`src/rtl/fifo_pkg.sv`:
```
// rtl/fifo_pkg.sv - shared widths and read-mode constants for the parametrised FIFO
package fifo_pkg;

    localparam int FIFO_MODE_STD  = 0;
    localparam int FIFO_MODE_FWFT = 1;

    // Pointers carry one extra wrap bit above the address bits
    function automatic int ptr_w(input int depth);
        return $clog2(depth) + 1;
    endfunction

    // Occupancy must represent 0..DEPTH inclusive
    function automatic int cnt_w(input int depth);
        return $clog2(depth) + 1;
    endfunction

endpackage

```
`src/rtl/fifo_ram_2p.sv`:
```
// rtl/fifo_ram_2p.sv - DEPTH x DATA_W register array, sync write, async read
module fifo_ram_2p #(
    parameter int DATA_W = 4,
    parameter int DEPTH  = 8
) (
    input  logic                       clk,
    input  logic                       we_i,
    input  logic [$clog2(DEPTH)-1:0]   waddr_i,
    input  logic [DATA_W-1:0]          wdata_i,
    input  logic [$clog2(DEPTH)-1:0]   raddr_i,
    output logic [DATA_W-1:0]          rdata_o
);

    logic [DATA_W-1:0] mem_q [DEPTH];

    // Storage is deliberately not reset; the pointers define what is valid
    always_ff @(posedge clk) begin
        if (we_i) begin
            mem_q[waddr_i] <= wdata_i;
        end
    end

    assign rdata_o = mem_q[raddr_i];

endmodule

```
`src/rtl/sync_fifo_param.sv`:
```
// rtl/sync_fifo_param.sv - parametrised single-clock FIFO with flags, count and sticky errors
module sync_fifo_param
    import fifo_pkg::*;
#(
    parameter int DATA_W   = 4,
    parameter int DEPTH    = 8,
    parameter int AF_LEVEL = 6,
    parameter int AE_LEVEL = 2,
    parameter int FWFT     = 0
) (
    input  logic                          clk,
    input  logic                          rst,
    input  logic                          wr_en,
    input  logic [DATA_W-1:0]             wr_data,
    input  logic                          rd_en,
    output logic [DATA_W-1:0]             rd_data,
    output logic                          rd_valid,
    output logic                          full,
    output logic                          empty,
    output logic                          almost_full,
    output logic                          almost_empty,
    output logic [cnt_w(DEPTH)-1:0]       count,
    output logic                          overflow,
    output logic                          underflow,
    input  logic                          clr_err
);

    localparam int ADDR_W = $clog2(DEPTH);
    localparam int PTR_W  = ptr_w(DEPTH);
    localparam int CNT_W  = cnt_w(DEPTH);
    localparam logic [CNT_W-1:0] AF_C = CNT_W'(AF_LEVEL);
    localparam logic [CNT_W-1:0] AE_C = CNT_W'(AE_LEVEL);

    logic [PTR_W-1:0]  wr_ptr_q, wr_ptr_d, rd_ptr_q, rd_ptr_d;
    logic [CNT_W-1:0]  count_q, count_d;
    logic              full_q, full_d, empty_q, empty_d;
    logic              af_q, af_d, ae_q, ae_d;
    logic              ovf_q, ovf_d, unf_q, unf_d;
    logic              wr_acc, rd_acc;
    logic [DATA_W-1:0] ram_rdata;

    // Accept decisions, next pointers, next count and next flags from pre-edge state
    always_comb begin
        wr_acc   = wr_en & ~full_q;
        rd_acc   = rd_en & ~empty_q;
        wr_ptr_d = wr_ptr_q + PTR_W'(wr_acc);
        rd_ptr_d = rd_ptr_q + PTR_W'(rd_acc);
        count_d  = count_q;
        case ({wr_acc, rd_acc})
            2'b10:   count_d = count_q + CNT_W'(1);
            2'b01:   count_d = count_q - CNT_W'(1);
            default: count_d = count_q;
        endcase
        full_d  = (wr_ptr_d[ADDR_W-1:0] == rd_ptr_d[ADDR_W-1:0]) &&
                  (wr_ptr_d[PTR_W-1] != rd_ptr_d[PTR_W-1]);
        empty_d = (count_d == '0);
        af_d    = (count_d >= AF_C);
        ae_d    = (count_d <= AE_C);
        // A new error in the same cycle as clr_err keeps the flag set
        ovf_d   = (wr_en & full_q)  ? 1'b1 : (clr_err ? 1'b0 : ovf_q);
        unf_d   = (rd_en & empty_q) ? 1'b1 : (clr_err ? 1'b0 : unf_q);
    end

    // Pointer, count and flag registers
    always_ff @(posedge clk or posedge rst) begin
        if (rst) begin
            wr_ptr_q <= '0;
            rd_ptr_q <= '0;
            count_q  <= '0;
            full_q   <= 1'b0;
            empty_q  <= 1'b1;
            af_q     <= 1'b0;
            ae_q     <= 1'b1;
            ovf_q    <= 1'b0;
            unf_q    <= 1'b0;
        end else begin
            wr_ptr_q <= wr_ptr_d;
            rd_ptr_q <= rd_ptr_d;
            count_q  <= count_d;
            full_q   <= full_d;
            empty_q  <= empty_d;
            af_q     <= af_d;
            ae_q     <= ae_d;
            ovf_q    <= ovf_d;
            unf_q    <= unf_d;
        end
    end

    // Write is suppressed while reset is held so no partial write lands
    fifo_ram_2p #(
        .DATA_W (DATA_W),
        .DEPTH  (DEPTH)
    ) u_ram (
        .clk     (clk),
        .we_i    (wr_acc & ~rst),
        .waddr_i (wr_ptr_q[ADDR_W-1:0]),
        .wdata_i (wr_data),
        .raddr_i (rd_ptr_q[ADDR_W-1:0]),
        .rdata_o (ram_rdata)
    );

    generate
        if (FWFT == FIFO_MODE_FWFT) begin : g_fwft
            // Head word shown directly; forced to zero while empty so stale storage never leaks
            assign rd_data  = empty_q ? '0 : ram_rdata;
            assign rd_valid = ~empty_q;
        end else begin : g_std
            logic [DATA_W-1:0] rd_data_q;
            logic              rd_valid_q;

            // Capture the popped head word; hold it until the next accepted read
            always_ff @(posedge clk or posedge rst) begin
                if (rst) begin
                    rd_data_q  <= '0;
                    rd_valid_q <= 1'b0;
                end else begin
                    rd_valid_q <= rd_acc;
                    if (rd_acc) begin
                        rd_data_q <= ram_rdata;
                    end
                end
            end

            assign rd_data  = rd_data_q;
            assign rd_valid = rd_valid_q;
        end
    endgenerate

    assign full         = full_q;
    assign empty        = empty_q;
    assign almost_full  = af_q;
    assign almost_empty = ae_q;
    assign count        = count_q;
    assign overflow     = ovf_q;
    assign underflow    = unf_q;

endmodule

```
`config.mk`:
```
export PLATFORM = asap7
export DESIGN_NAME = sync_fifo_param
export DESIGN_NICKNAME = d
export VERILOG_FILES = /design/src/rtl/fifo_pkg.sv /design/src/rtl/fifo_ram_2p.sv /design/src/rtl/sync_fifo_param.sv
export SDC_FILE = /design/constraint.sdc
export NUM_CORES = 1
export LEC_CHECK = 0
export ABC_AREA = 1
export ABC_CLOCK_PERIOD_IN_PS = 1095
export BUFFER_PORTS_ARGS = -buffer_cell BUFx2_ASAP7_75t_R
export CAP_MARGIN = 25
export CORE_MARGIN = 1.5
export CORE_UTILIZATION = 55
export CORNER = WC
export CTS_BUF_LIST = BUFx8_ASAP7_75t_R
export DETAILED_ROUTE_END_ITERATION = 16
export PLACE_DENSITY_LB_ADDON = 0.12
export SLEW_MARGIN = 5
export SYNTH_ARGS = -nofsm -noshare
export SYNTH_HDL_FRONTEND = slang
export SYNTH_SLANG_ARGS = --single-unit
```
`constraint.sdc`:
```
# times in ps, capacitances in fF
create_clock -name clk -period 1095 [get_ports clk]
set_clock_uncertainty 20 [all_clocks]
set_input_delay 164.25 -clock clk [delete_from_list [all_inputs] [get_ports clk]]
set_output_delay 164.25 -clock clk [all_outputs]
set_load 2 [all_outputs]
```
# Word level (Yosys, flattened, before mapping)
# Memory sizes are Yosys's and may differ from the RTL's. A register that Yosys moved wholly into a read port is not among the register bits.
# Index checks and enable logic that the tools add are counted.
[classes]
n_addsub = 4
magnitude_cmp = 2
n_eq_ne = 4
n_mux = 6
bitwise_logic = 8
reduce_logical = 4
[op_table]
columns = ["operator", "count"]
rows = [
  ["adder 4 x 1 -> 4 bit", 2],
  ["one-hot mux 4 bit (2 select lines)", 1],
  ["bitwise AND 1 bit", 5],
  ["two-way mux 1 bit", 5],
  ["adder 4 x 1 -> 4 bit (second input constant)", 1],
  [">= comparator 4 x 3 -> 1 bit (second input constant)", 1],
  ["<= comparator 4 x 2 -> 1 bit (second input constant)", 1],
  ["zero test 4 bit", 1],
  ["nonzero test 2 bit", 2],
  ["subtractor 4 x 1 -> 4 bit (second input constant)", 1],
  ["== test 3 bit", 1],
  ["inverter 1 bit", 3],
  ["== test 2 x 1 -> 1 bit (second input constant)", 1],
  ["== test 2 bit (second input constant)", 1],
  ["logical AND 1 bit", 1],
  ["inequality test 1 bit", 1],
]
[totals]
reg_bits = 19
mem_bits_rw = 32
in_bits = 9
output_inout_bits = 15
mem_count = 1
[mem_list]
columns = ["name", "words", "width", "rd", "rd_clocked_by_memory_dff", "write_ports", "line_no", "source"]
rows = [
  ["u_ram.mem_q", 8, 4, 1, 1, 1, "fifo_ram_2p.sv:14", "logic [DATA_W-1:0] mem_q [DEPTH];"],
]

# Longest topological paths before layout
# Gate-level depths: netlist of run 1.
[logic_depth]
word_depth = 5
depth_mapped = 10
ltp_nobuf = 9

# Hierarchy
# Synthesis of run 1 repeated with hierarchy kept, for this count alone.
[hier_totals]
hier_cells = 308
hier_area_um2 = 43.171
[by_module_without_submodules]
columns = ["module", "n_inst", "cells_per_inst", "area_per_inst_um2", "seq_area_each_um2"]
rows = [
  ["fifo_ram_2p", 1, 177, 23.561, 9.331],
  ["sync_fifo_param", 1, 131, 19.610, 8.719],
]

# Least setup slack after synthesis of run 1
# Ideal clock, no wire load.
[synth_timing]
path_type = "input -> register"
from = "input rst"
to = "memory u_ram.mem_q[0][3]"
setup_time_ps = 9.2
arrival_time_ps = 496.8
t_required_ps = 1065.8
slack_ps = 569.0
path_stages = 6
path_buffers = 1
cell_sequence = "INVx1 -> AND3x1 -> AND3x1 -> BUFx3 -> NOR2x1 -> AO21x1"
[synth_via]
elab_chain_cells = 4
[synth_rtl]
columns = ["element", "line_no", "source"]
rows = [
  ["start, declared", "sync_fifo_param.sv:12", "input logic rst,"],
  ["inverter 1 bit", "sync_fifo_param.sv:95", ".we_i (wr_acc & ~rst),"],
  ["bitwise AND 1 bit", "sync_fifo_param.sv:95", ""],
  ["two-way mux 1 bit", "fifo_ram_2p.sv:18", "if (we_i) begin"],
  ["two-way mux 1 bit (not written as such)", "fifo_ram_2p.sv:19", "mem_q[waddr_i] <= wdata_i;"],
  ["end, declared", "fifo_ram_2p.sv:14", ""],
]
# Every way passes these cells.

# Final worst setup path of run 1
[layout_timing]
from = "register rd_ptr_q[1]"
to = "register full_q, in the netlist full"
[layout_via]
elab_chain_cells = 3
[layout_rtl]
columns = ["element", "line_no", "source"]
rows = [
  ["start, declared", "sync_fifo_param.sv:34", "logic [PTR_W-1:0] wr_ptr_q, wr_ptr_d, rd_ptr_q, rd_ptr_d;"],
  ["start signal, assigned", "sync_fifo_param.sv:78", "rd_ptr_q <= rd_ptr_d;"],
  ["adder 4 x 1 -> 4 bit (*)", "sync_fifo_param.sv:47", "rd_ptr_d = rd_ptr_q + PTR_W'(rd_acc);"],
  ["== test 3 bit / inequality test 1 bit (equally long branches)", "sync_fifo_param.sv:54, sync_fifo_param.sv:55", ""],
  ["logical AND 1 bit (*)", "sync_fifo_param.sv:54", "full_d = (wr_ptr_d[ADDR_W-1:0] == rd_ptr_d[ADDR_W-1:0]) &&"],
  ["via full_d", "sync_fifo_param.sv:36", "logic full_q, full_d, empty_q, empty_d;"],
  ["end signal, assigned", "sync_fifo_param.sv:80", "full_q <= full_d;"],
  ["end, declared", "sync_fifo_param.sv:36", ""],
]
# Mark *: on every way through the listed nets, which the timed path passes. The rest lies on a longest branch.
# A chain may end at the register's enable or synchronous reset.

==> reports/metrics.yaml, run 1 <==
wirelength_um: 645
dieArea_um2: 131
setup_viol: 0
worstHoldPathType: "flop to flop"
reg2reg_depth: 6
critPathMaxFanout: 20
die_h_um: 11.5
crit_start: "rd_ptr_q[1]$_DFF_PP0_"
routabilityCongestion: 0.533
placed_area_um2: 42.9
antennaDiodeCount: 0
synth_most_common_cell: "AO21x1"
layout.area.seq_um2: 18.1
synth_common_cells: "AO21x1, NOR2x1, DFFHQNx1"
required_ps: 1119
total_power_mw: 0.256
cts-buffers-inserted: 5
hold_violations: 0
pwr_density_cell_mw_per_mm2: 5840
async_flop_share_pct: 41.8
cp-start-kind: "flop"
drc: 0
die_w_um: 11.5
grt_first_pass_wirelength_um: 1050
grt_pass1_vias: 2150
drt_iter0_markers: 54
num_io_pins: 24
fillers: 381
wl_per_cell_um: 1.66
clock_path_buffers: 2
syn_inst: 287
yosys.area.top_type: "DFFHQNx1"
initial_core_util_pct: 57.7
viasPerCell: 6.28
clk_latency_ps: 69
criticalPathCategory: "flop to flop"
grt_max_degree: 27
rsz0062_at_grt: "false"
core-area_um2: 68.2
synth.distinct_cells: 28
arrival_ps: 606
max_freq_mhz: 1720
min_period_ps: 582
run_status: "complete, no violations"
drt_pass1_iterations: 2
final.period_utilization_pct: 53.2
nets: 338
maxSlewViolCount: 0
cts_setup_buffers: 0
grt_use_total_pct: 6.01
cts_root_buffer: "BUFx8"
r2r-end: "full$_DFF_PP0_"
synth_top_area_share_pct: 23.7
fin_setup_tns_ps: 0
multiInputGateArea_um2: 18.8
final_layout_size_suffix_gt1_share_pct: 21.0
synth_area_per_cell_um2: 0.137
rows: 30
drv_cap: 0
synth.area.top_cells: "DFFHQNx1, DFFASRHQNx1, AO21x1"
holdWs_ps: 77.7
crit_path_end_kind: "flop"
dp_hpwl_um: 497
cts-hold-fix-buffers: 0
timing.final.ws_setup_ps: 513
ys_ff_latch: 55
io_buffer_count: 23
place_ws_ps: 513
r2r_slack_ps: 513
power.leakage_nw: 403
cts.repair.resized: 0
fin_area_um2: 43.9
htree_levels: 2
clock_sinks: 55
slew_headroom_pct: 29.1
r2r-start: "rd_ptr_q[1]$_DFF_PP0_"
cts_tree: "done"
worstHoldStart: "u_ram.mem_q[7][1]$_DFFE_PP_"
worst_pin_slew_ps: 227
area_growth_pct: 11.6
ys_warn_count: 1
ys.flop_type: "DFFHQNx1"
grt_remaining_overflow: 0
clk_pin_slew_ps: 27
dr_total_vias: 2441
cp-endpoint: "full$_DFF_PP0_"
yosysSeqAreaShare_pct: 45.9
irDropWorstVdd_mv: 1.28
postRouteAntennaNets: 0
synth.cell_area_um2: 39.3
critical path, stage by stage, from the launching register on:
cell	delay, ps
DFFASRHQNx1	182
INVx1	147
NAND3x1	82
NAND2x1	32
XOR2x2	56
NAND2x1	15
NOR2x1	16
where the power goes:
part / leakage [nW] / switching (mW) / internal, mW
Combinational: 229 / 0.0578 / 0.0633
Sequential: 156 / 0.0222 / 0.0859
Clock: 18.3 / 0.0140 / 0.0128
layout make-up:
cell class	instances	share of cell area, %
tap	60	3.99
tie	23	2.29
inverter	33	3.35
clock buffer	5	1.99
sequential	55	41.1
timing repair buffer	24	3.99
multi-input combinational	186	42.9
clock inverter	3	0.365
routing by layer:
| layer | vias up | GRT usage, % | routed length, µm |
|---|---|---|---|
| M7 | - | 0 | 0 |
| M6 | 0 | 0 | 0 |
| M5 | 0 | 1.57 | 14 |
| M4 | 18 | 1.70 | 42 |
| M3 | 98 | 12.0 | 320 |
| M2 | 1347 | 13.9 | 268 |
| M1 | 978 | - | - |
stage by stage:
| stage | cells | utilization (%) |
|---|---|---|
| global route | 389 | 64.3 |
| CTS | 389 | 64.3 |
| detailed placement | 381 | 62.8 |
| floorplan | 309 | - |
| finish | 389 | 64.3 |
| global placement | 381 | 62.8 |
placed cells by master, fill, tap and decap left out, drive strengths merged, types with 3 or more instances in the layout:
cell / instances
XNOR2: 3
XOR2: 11
DFFASRHQN: 23
OA21: 8
AND3: 11
OAI21: 13
TIEHI: 23
AND2: 8
NAND2: 25
AO21: 58
NOR2: 36
INV: 36
AOI21: 3
DFFHQN: 32
BUF: 29
sequential cells by signal (all words and copies together), names as in the netlist:
signal and cells:
rd_ptr_q 4, overflow 1, count 4, empty 1, wr_ptr_q 4, rd_data 4
almost_empty 1, almost_full 1, underflow 1, u_ram.mem_q 32, rd_valid 1, full 1
cells by family (layout without fill, tap and decap cells):
family | count (synthesis) | in the layout | share of synthesized area (%)
DFF | 55 | 55 | 45.9
adders and majority gates | 1 | 1 | 0.519
xor gates and xnor gates | 14 | 14 | 5.71
buffers and inverters | 45 | 65 | 6.12
and+or+nand+nor | 87 | 87 | 21.2
other | 1 | 23 | 0.111
AOI/OAI and AO/OA | 84 | 84 | 20.4
worst min path at each step:
| stage | to | slack, ps | cells past startpoint |
|---|---|---|---|
| global placement | u_ram.mem_q[7][2]$_DFFE_PP_ | 77 | 2 |
| finish | u_ram.mem_q[7][1]$_DFFE_PP_ | 78 | 2 |
| detailed placement | u_ram.mem_q[7][2]$_DFFE_PP_ | 77 | 2 |
| global route | u_ram.mem_q[7][2]$_DFFE_PP_ | 81 | 2 |
| CTS | u_ram.mem_q[7][2]$_DFFE_PP_ | 77 | 2 |
| floorplan | u_ram.mem_q[1][3]$_DFFE_PP_ | 74 | 2 |
Power figures use the tool's default switching activity.
==> inputs of run 2 (changes only) <==
--- a/config.mk
+++ b/config.mk
@@ -6,7 +6,7 @@
 export NUM_CORES = 1
 export LEC_CHECK = 0
 export ABC_AREA = 1
-export ABC_CLOCK_PERIOD_IN_PS = 1095
+export ABC_CLOCK_PERIOD_IN_PS = 516
 export BUFFER_PORTS_ARGS = -buffer_cell BUFx2_ASAP7_75t_R
 export CAP_MARGIN = 25
 export CORE_MARGIN = 1.5
==> constraint.sdc (replaced) <==
# times in ps, capacitances in fF
create_clock -name clk -period 516 [get_ports clk]
set_clock_uncertainty 20 [all_clocks]
set_input_delay 77.4 -clock clk [delete_from_list [all_inputs] [get_ports clk]]
set_output_delay 77.4 -clock clk [all_outputs]
set_load 2 [all_outputs]
==> run 2 against run 1 <==
Effect of this change: die area unchanged; setup slack worse by 470 ps; wire length down 2.3%; clock-buffer cell count unchanged; maximum frequency up 23%; largest cell class unchanged; largest power group unchanged; highest routed layer unchanged.
==> reports/metrics.yaml, run 2 (same netlist as run 1, synthesis figures left out) <==
cts-buffers-inserted: 5
utilization_pct: 65.2
nets: 344
cp-start-kind: "flop"
max_freq_mhz: 2110
cts_tree: "done"
grt_remaining_overflow: 0
run_status: "complete, no violations"
irDropWorstVdd_mv: 3.61
io_buffer_count: 23
cts-hold-fix-buffers: 0
path_delay_family: "simple AND/OR/NAND/NOR gates"
cts.repair.resized: 0
setup_viol: 0
worst_pin_slew_ps: 218
clk_latency_ps: 71
initial_core_util_pct: 57.7
place_ws_ps: 41.8
final_layout_size_suffix_gt1_share_pct: 23.0
die_w_um: 11.5
crit_path_end_kind: "flop"
internal-power_mw: 0.348
htree_levels: 2
critPathMaxFanout: 9
fin_setup_tns_ps: 0
switchingPower_mw: 0.203
timing.final.ws_setup_ps: 41.9
rows: 30
largest_reg_flops: 32
path_cells: "NAND2x2 > BUFx2 > NOR2x1 > NAND3x1 > NAND2x1 > XOR2x2 > NAND2x1 > NOR2x1"
cts_root_buffer: "BUFx8"
maxSlewViolCount: 0
cp_num_buf_inv: 1
viasPerCell: 6.08
drt_iter0_markers: 58
p_clk_share_pct: 11.5
area_growth_pct: 13.0
holdWs_ps: 14.5
dp_hpwl_um: 477
drc: 0
cts_setup_buffers: 0
clk_pin_slew_ps: 30
clock_path_buffers: 2
core-area_um2: 68.2
wl_per_cell_um: 1.59
cp_slowest_cell: "DFFASRHQNx1"
die_h_um: 11.5
hold_violations: 0
worstHoldPathType: "input pin to asynchronous set/reset pin"
placed_area_um2: 43.3
clock_sinks: 55
routabilityCongestion: 0.536
postRouteAntennaNets: 0
grt_first_pass_wirelength_um: 1070
grt_pass1_vias: 2294
swShare_pct: 36.8
antennaDiodeCount: 0
slew_headroom_pct: 31.8
layout_common_cells: "AO21x1, NOR2x1, DFFHQNx1"
place_inst: 387
num_io_pins: 24
r2r_slack_ps: 42
seqPwrFrac_pct: 39.6
dieArea_um2: 131
comb_power_share_pct: 48.9
regMostFlops: "u_ram.mem_q"
final.period_utilization_pct: 91.9
fin_area_um2: 44.5
rsz0062_at_grt: "false"
dr_total_vias: 2400
wirelength_um: 630
final_common_cell: "AO21x1"
total_power_mw: 0.551
power.leakage_nw: 412
criticalPathCategory: "flop to flop"
slowest_delay_ps: 118
drt_pass1_iterations: 4
grt_use_total_pct: 6.08
required_ps: 539
pwr_density_cell_mw_per_mm2: 12400
min_period_ps: 474
drv_cap: 0
fin_cells: 395
grt_max_degree: 20
arrival_ps: 498
==> run 2: cell count changes in the layout (fill, tap and decap cells not counted), sizes merged <==
cell,delta
BUF,+6
==> run 2: layout make-up <==
type / instances / area (µm²)
repair buffers: 30 / 2.19
tie cells: 23 / 1.01
multi-input cells: 186 / 18.8
fillers: 357 / 23.8
flip-flops and latches: 55 / 18.1
inverters: 33 / 1.47
clock inverters: 3 / 0.292
well taps: 60 / 1.75
clock buffers: 5 / 0.875
==> run 2: per-layer routing <==
layer  share of wire (%)  global-route usage (%)  wire [µm]
M7                     0                       0          0
M6                     0                       0          0
M5                   2.4                    1.63         15
M4                   7.1                    1.70         45
M3                    47                    11.8        296
M2                    43                    14.5        271
==> run 2: final timing paths <==
kind,from,endpoint,cells after the start
min in group clk,clr_err,underflow$_DFFE_PP0P_,3
worst max register to register,empty$_DFF_PP1_,full$_DFF_PP0_,8
worst min register to register,u_ram.mem_q[7][2]$_DFFE_PP_,u_ram.mem_q[7][2]$_DFFE_PP_,2
worst min-delay path,rst,overflow$_DFFE_PP0P_,2
max in group asynchronous,rst,almost_empty$_DFF_PP1_,3
worst max-delay path,empty$_DFF_PP1_,full$_DFF_PP0_,8
==> run 2: power groups by stage <==
stage                     Combinational (mW)  Sequential [mW]  Clock, mW
after global placement                 0.269            0.221          0
after global routing                   0.285            0.222     0.0666
after floorplan                        0.241            0.216          0
final                                  0.269            0.218     0.0633
after CTS                              0.271            0.219     0.0638
after detailed placement               0.270            0.222          0
==> inputs of run 3 (changes only) <==
--- a/config.mk
+++ b/config.mk
@@ -9,12 +9,13 @@
 export ABC_CLOCK_PERIOD_IN_PS = 516
 export BUFFER_PORTS_ARGS = -buffer_cell BUFx2_ASAP7_75t_R
 export CAP_MARGIN = 25
-export CORE_MARGIN = 1.5
 export CORE_UTILIZATION = 55
 export CORNER = WC
 export CTS_BUF_LIST = BUFx8_ASAP7_75t_R
 export DETAILED_ROUTE_END_ITERATION = 16
+export GPL_TIMING_DRIVEN = 0
 export PLACE_DENSITY_LB_ADDON = 0.12
+export SETUP_SLACK_MARGIN = 50.0
 export SLEW_MARGIN = 5
 export SYNTH_ARGS = -nofsm -noshare
 export SYNTH_HDL_FRONTEND = slang
==> run 3 against run 2 <==
Effect of this change: setup slack better by 14 ps; register-to-register slack better by 14 ps; non-clock buffer count up 14; cell area up 3.3%.
==> reports/metrics.yaml, run 3 (same netlist as run 1, synthesis figures left out) <==
cts_tree: "done"
dieArea_um2: 109
fillers: 384
path_delay_family: "flip-flops"
wirelength_um: 663
largest_reg_flops: 32
irDropWorstVdd_mv: 2.77
cp_slowest_cell: "DFFASRHQNx1"
postRouteAntennaNets: 0
dr_total_vias: 2551
drc: 0
rows: 31
drv_cap: 0
clock_sinks: 55
maxSlewViolCount: 0
clk_latency_ps: 71
placed_area_um2: 43.9
final_common_cell: "AO21x1"
io_buffer_count: 23
layout_common_cells: "AO21x1, BUFx2, NOR2x1, DFFHQNx1, INVx1"
drt-m2-wl_um: 278
wl_m3_um: 320
htree_levels: 2
cts-buffers-inserted: 5
worstHoldPathType: "input pin to asynchronous set/reset pin"
total_power_mw: 0.562
final_layout_size_suffix_gt1_share_pct: 26.6
setup_viol: 0
pwr_density_cell_mw_per_mm2: 12200
fin_setup_tns_ps: 0
max_freq_mhz: 2170
area_growth_pct: 16.8
slew_headroom_pct: 58.9
cts_root_buffer: "BUFx8"
die_h_um: 10.5
fin_cells: 411
cp_num_buf_inv: 1
grt_use_total_pct: 7.79
path_cells: "NAND2x2 > NOR2x2 > FAx1 > XNOR2x2 > NAND2x1 > OAI21x1 > AO21x1 > BUFx3 > NOR3x1"
grt_pass1_vias: 2323
final.period_utilization_pct: 89.1
clock_path_buffers: 2
m4_length_um: 45
min_period_ps: 460
rsz0062_at_grt: "true"
antennaDiodeCount: 0
arrival_ps: 484
slowest_delay_ps: 114
required_ps: 540
dp_hpwl_um: 478
grt_max_degree: 19
power.leakage_nw: 440
clk_pin_slew_ps: 30
regMostFlops: "u_ram.mem_q"
critPathMaxFanout: 4
place_inst: 395
grt_remaining_overflow: 0
num_io_pins: 24
initial_core_util_pct: 55.8
holdWs_ps: 7.28
run_status: "complete, no violations"
routabilityCongestion: 0.537
drt_iter0_markers: 36
crit_path_end_kind: "flop"
core-area_um2: 70.5
grt_first_pass_wirelength_um: 1080
cp-start-kind: "flop"
viasPerCell: 6.21
die_w_um: 10.5
hold_violations: 0
drt_pass1_iterations: 2
fin_area_um2: 46.0
wl_per_cell_um: 1.61
worst_pin_slew_ps: 131
nets: 358
criticalPathCategory: "flop to flop"
==> run 3: final cells by class <==
type	instances	area (µm²)	area share (%)
tie cells	23	1.01	2.19
well taps	62	1.81	3.93
repair buffers	32	2.41	5.23
inverters	33	1.50	3.27
multi-input cells	186	18.9	41.1
clock buffers	5	0.875	1.90
clock inverters	3	0.481	1.05
flip-flops and latches	55	18.1	39.3
plain buffers	12	0.933	2.03
==> run 3: worst paths after layout <==
check	startpoint	end	slack (ps)	depth (start not counted)
min	rst	rd_ptr_q[0]$_DFF_PP0_	7	2
max in group asynchronous	rst	almost_empty$_DFF_PP1_	364	3
min reg2reg	u_ram.mem_q[7][1]$_DFFE_PP_	u_ram.mem_q[7][1]$_DFFE_PP_	77	2
max reg2reg	empty$_DFF_PP1_	empty$_DFF_PP1_	56	9
min in group clk	clr_err	underflow$_DFFE_PP0P_	19	3
max	empty$_DFF_PP1_	empty$_DFF_PP1_	56	9
==> run 3: layer usage <==
layer,share of wire [%],global-route usage [%],vias up
M5,2.9,2.29,0
M7,0,0,-
M1,-,-,1018
M2,42,18.4,1398
M3,48,15.2,115
M6,0,0,0
M4,6.8,2.17,20
==> run 3: metrics by stage <==
stage	setup slack, ps	util (%)
after CTS	49.9	64.9
after detailed placement	-4.63	62.3
final	56.0	65.2
after global routing	44.1	65.2
after floorplan	28.3	-
after global placement	-6.34	62.1
==> run 3: report_power, final <==
group	switching (mW)	internal, mW	leakage (nW)	total, mW
registers	0.0336	0.182	156	0.216
logic	0.140	0.143	263	0.283
clock network	0.0345	0.0286	20.9	0.0631
total	0.208	0.354	440	0.562
==> run 3: worst reg2reg max path: cells and delay by family, from the launching register on <==
| family | cells | stage delay [ps] |
|---|---|---|
| buffers and inverters | 1 | 34 |
| adders and majority gates | 1 | 38 |
| xor gates and xnor gates | 1 | 68 |
| AOI/OAI and AO/OA | 2 | 53 |
| DFF | 1 | 114 |
| and+or+nand+nor | 4 | 106 |
==> run 3: timing repair <==
| action | CTS | global route |
|---|---|---|
| gates resized for setup | 1 | 1 |
| endpoints found under the setup margin | 4 | 3 |
| setup buffers | 6 | 2 |
| hold buffers | 0 | 0 |
| pin swaps | 6 | 3 |
| gates cloned | 0 | 0 |
